--- src/rtl/greg_file_pkg.sv ---
// Shared widths, types and constants for the general register file.
package greg_file_pkg;

    localparam int unsigned WORD_LENGTH  = 32;
    localparam int unsigned NUM_REGS     = 16;
    localparam int unsigned REG_ID_WIDTH = 4;

    typedef logic [WORD_LENGTH-1:0]  word_t;
    typedef logic [REG_ID_WIDTH-1:0] reg_id_t;
    typedef logic [NUM_REGS-1:0]     reg_mask_t;

    typedef struct packed {
        reg_id_t id;
        word_t   val;
    } bypass_t;

    localparam word_t   ZERO     = '0;
    localparam reg_id_t REG_ZERO = '0;

    // Register 0 is hardwired: a strobe aimed at it has no effect anywhere.
    function automatic logic live_id(logic en, reg_id_t id);
        return en && (id != REG_ZERO);
    endfunction

endpackage

--- src/rtl/greg_file_if.sv ---
// GREG read/write-back/reserve bus between fetch/decode (master) and the register file (slave).
interface greg_file_if;
    import greg_file_pkg::*;

    reg_id_t inRegIdA;
    word_t   outRegValA;
    reg_id_t inRegIdB;
    word_t   outRegValB;
    reg_id_t inRegIdX;
    word_t   outRegValX;
    logic    wrEnable;
    reg_id_t wrRegId;
    word_t   wrRegVal;
    logic    rsvEnable;
    reg_id_t rsvRegId;
    reg_id_t bypassRegId;
    word_t   bypassRegVal;
    logic    stall;
    logic    rsvErr;

    modport master (
        output inRegIdA, inRegIdB, inRegIdX,
        output wrEnable, wrRegId, wrRegVal,
        output rsvEnable, rsvRegId,
        input  outRegValA, outRegValB, outRegValX,
        input  bypassRegId, bypassRegVal, stall, rsvErr
    );

    modport slave (
        input  inRegIdA, inRegIdB, inRegIdX,
        input  wrEnable, wrRegId, wrRegVal,
        input  rsvEnable, rsvRegId,
        output outRegValA, outRegValB, outRegValX,
        output bypassRegId, bypassRegVal, stall, rsvErr
    );

endinterface

--- src/rtl/greg_scoreboard.sv ---
// Pending-write mask: reserved at decode, released on write-back; drives the decode stall.
module greg_scoreboard
    import greg_file_pkg::*;
(
    input  logic    clk,
    input  logic    rst,
    input  logic    rsv_en,
    input  reg_id_t rsv_id,
    input  logic    wr_en,
    input  reg_id_t wr_id,
    input  reg_id_t rd_id_a,
    input  reg_id_t rd_id_b,
    input  reg_id_t rd_id_x,
    output logic    stall,
    output logic    rsv_err
);

    reg_mask_t pending_q;
    reg_mask_t pending_d;
    logic      rsv_err_d;

    // Clear on write first so a same-cycle reserve (newer producer) wins.
    always_comb begin
        pending_d = pending_q;
        rsv_err_d = rsv_err;
        if (live_id(wr_en, wr_id)) begin
            pending_d[wr_id] = 1'b0;
        end
        if (live_id(rsv_en, rsv_id)) begin
            pending_d[rsv_id] = 1'b1;
            if (pending_q[rsv_id]) begin
                rsv_err_d = 1'b1;
            end
        end
    end

    always_ff @(posedge clk) begin
        if (rst) begin
            pending_q <= '0;
            rsv_err   <= 1'b0;
        end else begin
            pending_q <= pending_d;
            rsv_err   <= rsv_err_d;
        end
    end

    // A register being written this cycle is forwarded, so it does not stall.
    function automatic logic port_stall(reg_id_t id, reg_mask_t pend, logic wen, reg_id_t wid);
        return (id != REG_ZERO) && pend[id] && !(wen && (wid == id));
    endfunction

    assign stall = port_stall(rd_id_a, pending_q, wr_en, wr_id)
                 | port_stall(rd_id_b, pending_q, wr_en, wr_id)
                 | port_stall(rd_id_x, pending_q, wr_en, wr_id);

endmodule

--- src/rtl/greg_file.sv ---
// General register file: three write-through read ports, one write-back port,
// a one-cycle bypass pair and the pending-write scoreboard.
module greg_file
    import greg_file_pkg::*;
(
    input logic        clk,
    input logic        rst,
    greg_file_if.slave bus
);

    word_t   regs [NUM_REGS];
    bypass_t bypass_q;
    logic    wr_live_c;

    assign wr_live_c = live_id(bus.wrEnable, bus.wrRegId);

    function automatic word_t read_port(reg_id_t id, word_t arr_val, logic wr_live,
                                        reg_id_t wr_id, word_t wr_val);
        if (id == REG_ZERO) begin
            return ZERO;
        end
        if (wr_live && (wr_id == id)) begin
            return wr_val;
        end
        return arr_val;
    endfunction

    assign bus.outRegValA = read_port(bus.inRegIdA, regs[bus.inRegIdA], wr_live_c, bus.wrRegId, bus.wrRegVal);
    assign bus.outRegValB = read_port(bus.inRegIdB, regs[bus.inRegIdB], wr_live_c, bus.wrRegId, bus.wrRegVal);
    assign bus.outRegValX = read_port(bus.inRegIdX, regs[bus.inRegIdX], wr_live_c, bus.wrRegId, bus.wrRegVal);

    // Array and bypass pair; bypass holds a write for exactly one cycle.
    always_ff @(posedge clk) begin
        if (rst) begin
            regs     <= '{default: ZERO};
            bypass_q <= '0;
        end else if (wr_live_c) begin
            regs[bus.wrRegId] <= bus.wrRegVal;
            bypass_q          <= '{id: bus.wrRegId, val: bus.wrRegVal};
        end else begin
            bypass_q <= '0;
        end
    end

    assign bus.bypassRegId  = bypass_q.id;
    assign bus.bypassRegVal = bypass_q.val;

    greg_scoreboard u_scoreboard (
        .clk     (clk),
        .rst     (rst),
        .rsv_en  (bus.rsvEnable),
        .rsv_id  (bus.rsvRegId),
        .wr_en   (bus.wrEnable),
        .wr_id   (bus.wrRegId),
        .rd_id_a (bus.inRegIdA),
        .rd_id_b (bus.inRegIdB),
        .rd_id_x (bus.inRegIdX),
        .stall   (bus.stall),
        .rsv_err (bus.rsvErr)
    );

endmodule

--- src/flat_wrapper.sv ---
// flat-port wrapper written by rule: the top's interface ports become plain ports
module greg_file_flat import greg_file_pkg::*;
  (clk, rst, bus_inRegIdA, bus_inRegIdB, bus_inRegIdX, bus_wrEnable, bus_wrRegId, bus_wrRegVal, bus_rsvEnable, bus_rsvRegId, bus_outRegValA, bus_outRegValB, bus_outRegValX, bus_bypassRegId, bus_bypassRegVal, bus_stall, bus_rsvErr);
  greg_file_if bus_i ();
  input logic clk;
  input logic rst;
  input wire logic [$bits(bus_i.inRegIdA)-1:0] bus_inRegIdA;
  input wire logic [$bits(bus_i.inRegIdB)-1:0] bus_inRegIdB;
  input wire logic [$bits(bus_i.inRegIdX)-1:0] bus_inRegIdX;
  input wire logic [$bits(bus_i.wrEnable)-1:0] bus_wrEnable;
  input wire logic [$bits(bus_i.wrRegId)-1:0] bus_wrRegId;
  input wire logic [$bits(bus_i.wrRegVal)-1:0] bus_wrRegVal;
  input wire logic [$bits(bus_i.rsvEnable)-1:0] bus_rsvEnable;
  input wire logic [$bits(bus_i.rsvRegId)-1:0] bus_rsvRegId;
  output wire logic [$bits(bus_i.outRegValA)-1:0] bus_outRegValA;
  output wire logic [$bits(bus_i.outRegValB)-1:0] bus_outRegValB;
  output wire logic [$bits(bus_i.outRegValX)-1:0] bus_outRegValX;
  output wire logic [$bits(bus_i.bypassRegId)-1:0] bus_bypassRegId;
  output wire logic [$bits(bus_i.bypassRegVal)-1:0] bus_bypassRegVal;
  output wire logic [$bits(bus_i.stall)-1:0] bus_stall;
  output wire logic [$bits(bus_i.rsvErr)-1:0] bus_rsvErr;
  assign bus_i.inRegIdA = bus_inRegIdA;
  assign bus_i.inRegIdB = bus_inRegIdB;
  assign bus_i.inRegIdX = bus_inRegIdX;
  assign bus_i.wrEnable = bus_wrEnable;
  assign bus_i.wrRegId = bus_wrRegId;
  assign bus_i.wrRegVal = bus_wrRegVal;
  assign bus_i.rsvEnable = bus_rsvEnable;
  assign bus_i.rsvRegId = bus_rsvRegId;
  assign bus_outRegValA = bus_i.outRegValA;
  assign bus_outRegValB = bus_i.outRegValB;
  assign bus_outRegValX = bus_i.outRegValX;
  assign bus_bypassRegId = bus_i.bypassRegId;
  assign bus_bypassRegVal = bus_i.bypassRegVal;
  assign bus_stall = bus_i.stall;
  assign bus_rsvErr = bus_i.rsvErr;
  greg_file u_core (.clk(clk), .rst(rst), .bus(bus_i));
endmodule
--- config.mk ---
export PLATFORM = ihp-sg13g2
export DESIGN_NAME = greg_file_flat
export DESIGN_NICKNAME = d
export VERILOG_FILES = /design/src/rtl/greg_file_pkg.sv /design/src/rtl/greg_file_if.sv /design/src/rtl/greg_scoreboard.sv /design/src/rtl/greg_file.sv /design/src/flat_wrapper.sv
export SDC_FILE = /design/constraint.sdc
export NUM_CORES = 2
export LEC_CHECK = 0
export BUFFER_PORTS_ARGS = -buffer_cell sg13g2_buf_4
export CAP_MARGIN = 20
export CORE_MARGIN = 20
export CORE_UTILIZATION = 55
export DETAILED_ROUTE_END_ITERATION = 10
export PLACE_DENSITY_LB_ADDON = 0.15
export SYNTH_ARGS = -nofsm -noshare
export SYNTH_HDL_FRONTEND = slang
export SYNTH_SLANG_ARGS = --single-unit
--- constraint.sdc ---
create_clock -name clk -period 2.15 [get_ports clk]
set_input_delay 0.215 -clock clk [delete_from_list [all_inputs] [get_ports clk]]
set_output_delay 0.215 -clock clk [all_outputs]
set_load 0.02 [all_outputs]
==> impl_metrics.csv <==
group,metric,value,unit
setup_path,startpoint,"bus_inRegIdA[0]",
synth,syn_area_per_cell,17.24,µm²
routing,drt_iter0_drc,2675,
routing,drt-metal2-wl,84920,µm
grt,grt_max_degree,17,
synth,yosys.cell_types.count,33,
setup_path,crit_type,"input pin to output pin",
routing,vias_per_cell,6.905,
timing,period_share,0.9151,
timing,drv_fanout,1,
final_layout,final_layout_size_suffix_gt1_frac,0.09677,
routing,routed-via-count,33180,
synth,seq_area_frac_synth,0.3944,
timing,worst_pin_slew,737.8,ps
routing,wl_metal3,88510,µm
placement,io_buffer_count,189,
floorplan,die_w,386.6,µm
floorplan,die_h,386.6,µm
pwr,powerDensity,343.0,nW/µm²
final_layout,final_cell_count_no_fill,4805,
clock_tree,cts_max_level,4,
pwr,power_frac_clock,0.379,
clock_tree,cts_num_sinks,532,
pwr,p_seq_frac,0.523,
floorplan,start_util,0.5613,
pwr,p_leak,3030,nW
synth,synth_area,66080,µm²
timing,relSlewSlack,0.7058,
clock_tree,cts_max_path_buffers,3,
routing,wl_metal4,14850,µm
timing,min_period,1968,ps
grt,gr-usage-metal2,0.3699,
pwr,intPower,21.31,mW
clock_tree,cts_tree,"built",
setup_path,critical_path.cell_chain,"buf_4 > buf_2 > buf_4 > buf_1 > mux4_1 > mux2_1 > nand2_1 > a22oi_1 > buf_4",
grt,gr-max-usage-layer,"Metal2",
setup_path,cp_max_fo,8,
grt,grt-ovfl-total,0,
setup_path,critPathMaxStageDelay,310,ps
placement,placed_cells,4702,
timing,finalSetupTns,0,ps
floorplan,core-area,117700,µm²
setup_path,crit_slowest_cell,"mux4_1",
pwr,ir_drop,23.03,mV
final_layout,areaGrowthSynthToFinish,15.38,%
timing,final-hold-violation-count,0,
pwr,p_sw,4.843,mW
floorplan,ios,190,
setup_path,cp.arrival,1750,ps
setup_path,path_common_cell,"buf_4",
floorplan,dieArea,149500,µm²
grt,use_metal3,0.2701,
final_layout,layout_commonest_cell,"nand2_1",
floorplan,taps,0,
routing,firstDrtPassIters,5,
timing,timing.fmax,508.2,MHz
placement,gp_congestion,0.5501,
grt,grt_pass1_vias,31890,
min_path,hp-start,"bus_wrRegVal[14]",
grt,metal4_usage,0.01031,
pwr,combPwrFrac,0.098,
clock_tree,clkTransAtPathRegs,20,ps
final_layout,final_cell_mix,"nand2_1, a21oi_1, dfrbpq_1, tiehi, buf_1",
timing,rsz0062_at_grt,"no",
routing,drc,0,
synth,synth_warnings,1,
setup_path,crit_path_end_kind,"output pin",
setup_path,start_kind,"input pin",
timing,slew_viol_final,0,
clock_tree,cts_buffers,84,
routing,routedWlPerCell,39.42,µm
setup_path,worstPathRequired,1930,ps
routing,totalWireLength,189400,µm
clock_tree,clk_latency,350,ps
final_layout,diodes,0,
timing,clock_skew,4.760,ps
timing,setup_viol,0,
grt,antenna_found_initial,0,
clock_tree,cts_setup_buffers,0,
synth,syn_inst,3832,
min_path,hold_class,"input pin to flip-flop",
run,max-cap-violations,0,
final_layout,final_nets,4849,
outcome,status,"complete, but fails checks",
placement,hpwl,145600,µm
grt,grt_pass1_wl,269100,µm
synth,ys_seq_elements,532,
routing,ant_nets,0,
outcome,violations,"fanout limit",
pwr,p_sw_frac,0.1852,
floorplan,num_rows,90,
setup_path,timing.rr.start,"u_core.u_scoreboard.pending_q[3]",
setup_path,rrSetupSlack,1250,ps
clock_tree,cts-root-buf,"buf_16",
grt,track_usage,0.1605,
-- state kept, by name (all words and copies together) (netlist names) --
name / cells
u_core.u_scoreboard.pending_q: 15
u_core.u_scoreboard.rsv_err: 1
u_core.bus.bypassRegVal: 32
u_core.regs: 480
u_core.bus.bypassRegId: 4
-- repair_timing --
| item | CTS | global route |
|---|---|---|
| endpoints found under the hold margin | 5 | 0 |
| resized for setup | 0 | 0 |
| hold buffers | 5 | 0 |
-- final timing paths --
kind | to | depth (start not counted)
hold reg to reg | u_core.u_scoreboard.rsv_err | 2
setup reg to reg | u_core.u_scoreboard.rsv_err | 5
setup / recovery | bus_outRegValA[25] | 9
hold / removal | u_core.regs[206] | 3
-- kinds of logic after synthesis --
| logic type | synth area share |
|---|---|
| buffers and inverters | 0.09954 |
| multiplexers | 0.2052 |
| XOR/XNOR | 0.002636 |
| flip-flops | 0.3944 |
| AO/OA/AOI/OAI | 0.1211 |
| AND/OR/NAND/NOR | 0.1770 |
| other | 0.0001098 |
-- worst max-delay path: cells and delay by family --
| kind | cells | cell delay [ps] |
|---|---|---|
| buffers and inverters | 5 | 950 |
| multiplexers | 2 | 430 |
| AND/OR/NAND/NOR | 1 | 50 |
| AO/OA/AOI/OAI | 1 | 100 |
-- final cells by class --
type,count,area (µm²)
clock inverter,1,10.89
fill,5817,41490
tie,532,3861
inverter,38,208.7
sequential,532,26060
clock buffer,97,4400
multi-input combinational,2781,33440
timing repair buffer,824,8266
-- power by group through the flow --
stage,combinational (mW),clock (mW),sequential [mW]
after floorplan,1.78,0,13.8
after global placement,2.49,0,13.8
after detailed placement,2.50,0,13.8
after CTS,2.51,9.85,13.7
after global routing,2.70,10.2,13.7
final,2.57,9.90,13.7
-- per-stage QoR --
step	util	setup slack, ps	hold WS, ps	area, µm²	total power [mW]
floorplan	-	825.7	291.5	69940	15.54
detailed placement	0.6094	212.2	281.6	71750	16.28
global placement	0.6094	207.0	278.0	71750	16.27
finish	0.6476	182.5	68.42	76240	26.15
global route	0.6476	90.53	3.231	76240	26.61
CTS	0.6476	206.7	0.3121	76240	26.04
-- synth_stat cells --
master	n	share of area
nand3_1	59	0.0081
mux2_1	176	0.048
o21ai_1	41	0.0056
buf_2	122	0.017
and4_1	1	0.00022
nand2b_1	37	0.0051
and2_1	19	0.0026
and3_2	1	0.00019
tiehi	1	0.00011
inv_1	37	0.0030
a21oi_1	604	0.083
nor2b_2	4	0.00077
nor2b_1	81	0.011
a22oi_1	106	0.017
nand2_1	1094	0.12
or2_1	2	0.00027
xnor2_1	6	0.0013
nand4_1	33	0.0054
mux4_1	272	0.16
buf_4	121	0.027
nor4_2	2	0.00066
xor2_1	6	0.0013
nor3_1	37	0.0051
dfrbpq_1	532	0.39
buf_8	100	0.036
buf_1	133	0.015
nor2_2	4	0.00066
nand3b_1	32	0.0062
and3_1	1	0.00019
inv_2	1	0.00011
a221oi_1	69	0.015
nor2_1	94	0.010
buf_16	4	0.0027
-- routing by layer --
layer | vias up | part of all wire
Metal5 | - | 0.0060
Metal4 | 80 | 0.078
Metal3 | 1787 | 0.47
Metal2 | 15750 | 0.45
Metal1 | 15560 | -
No activity file was read; power rests on OpenSTA's default activity.
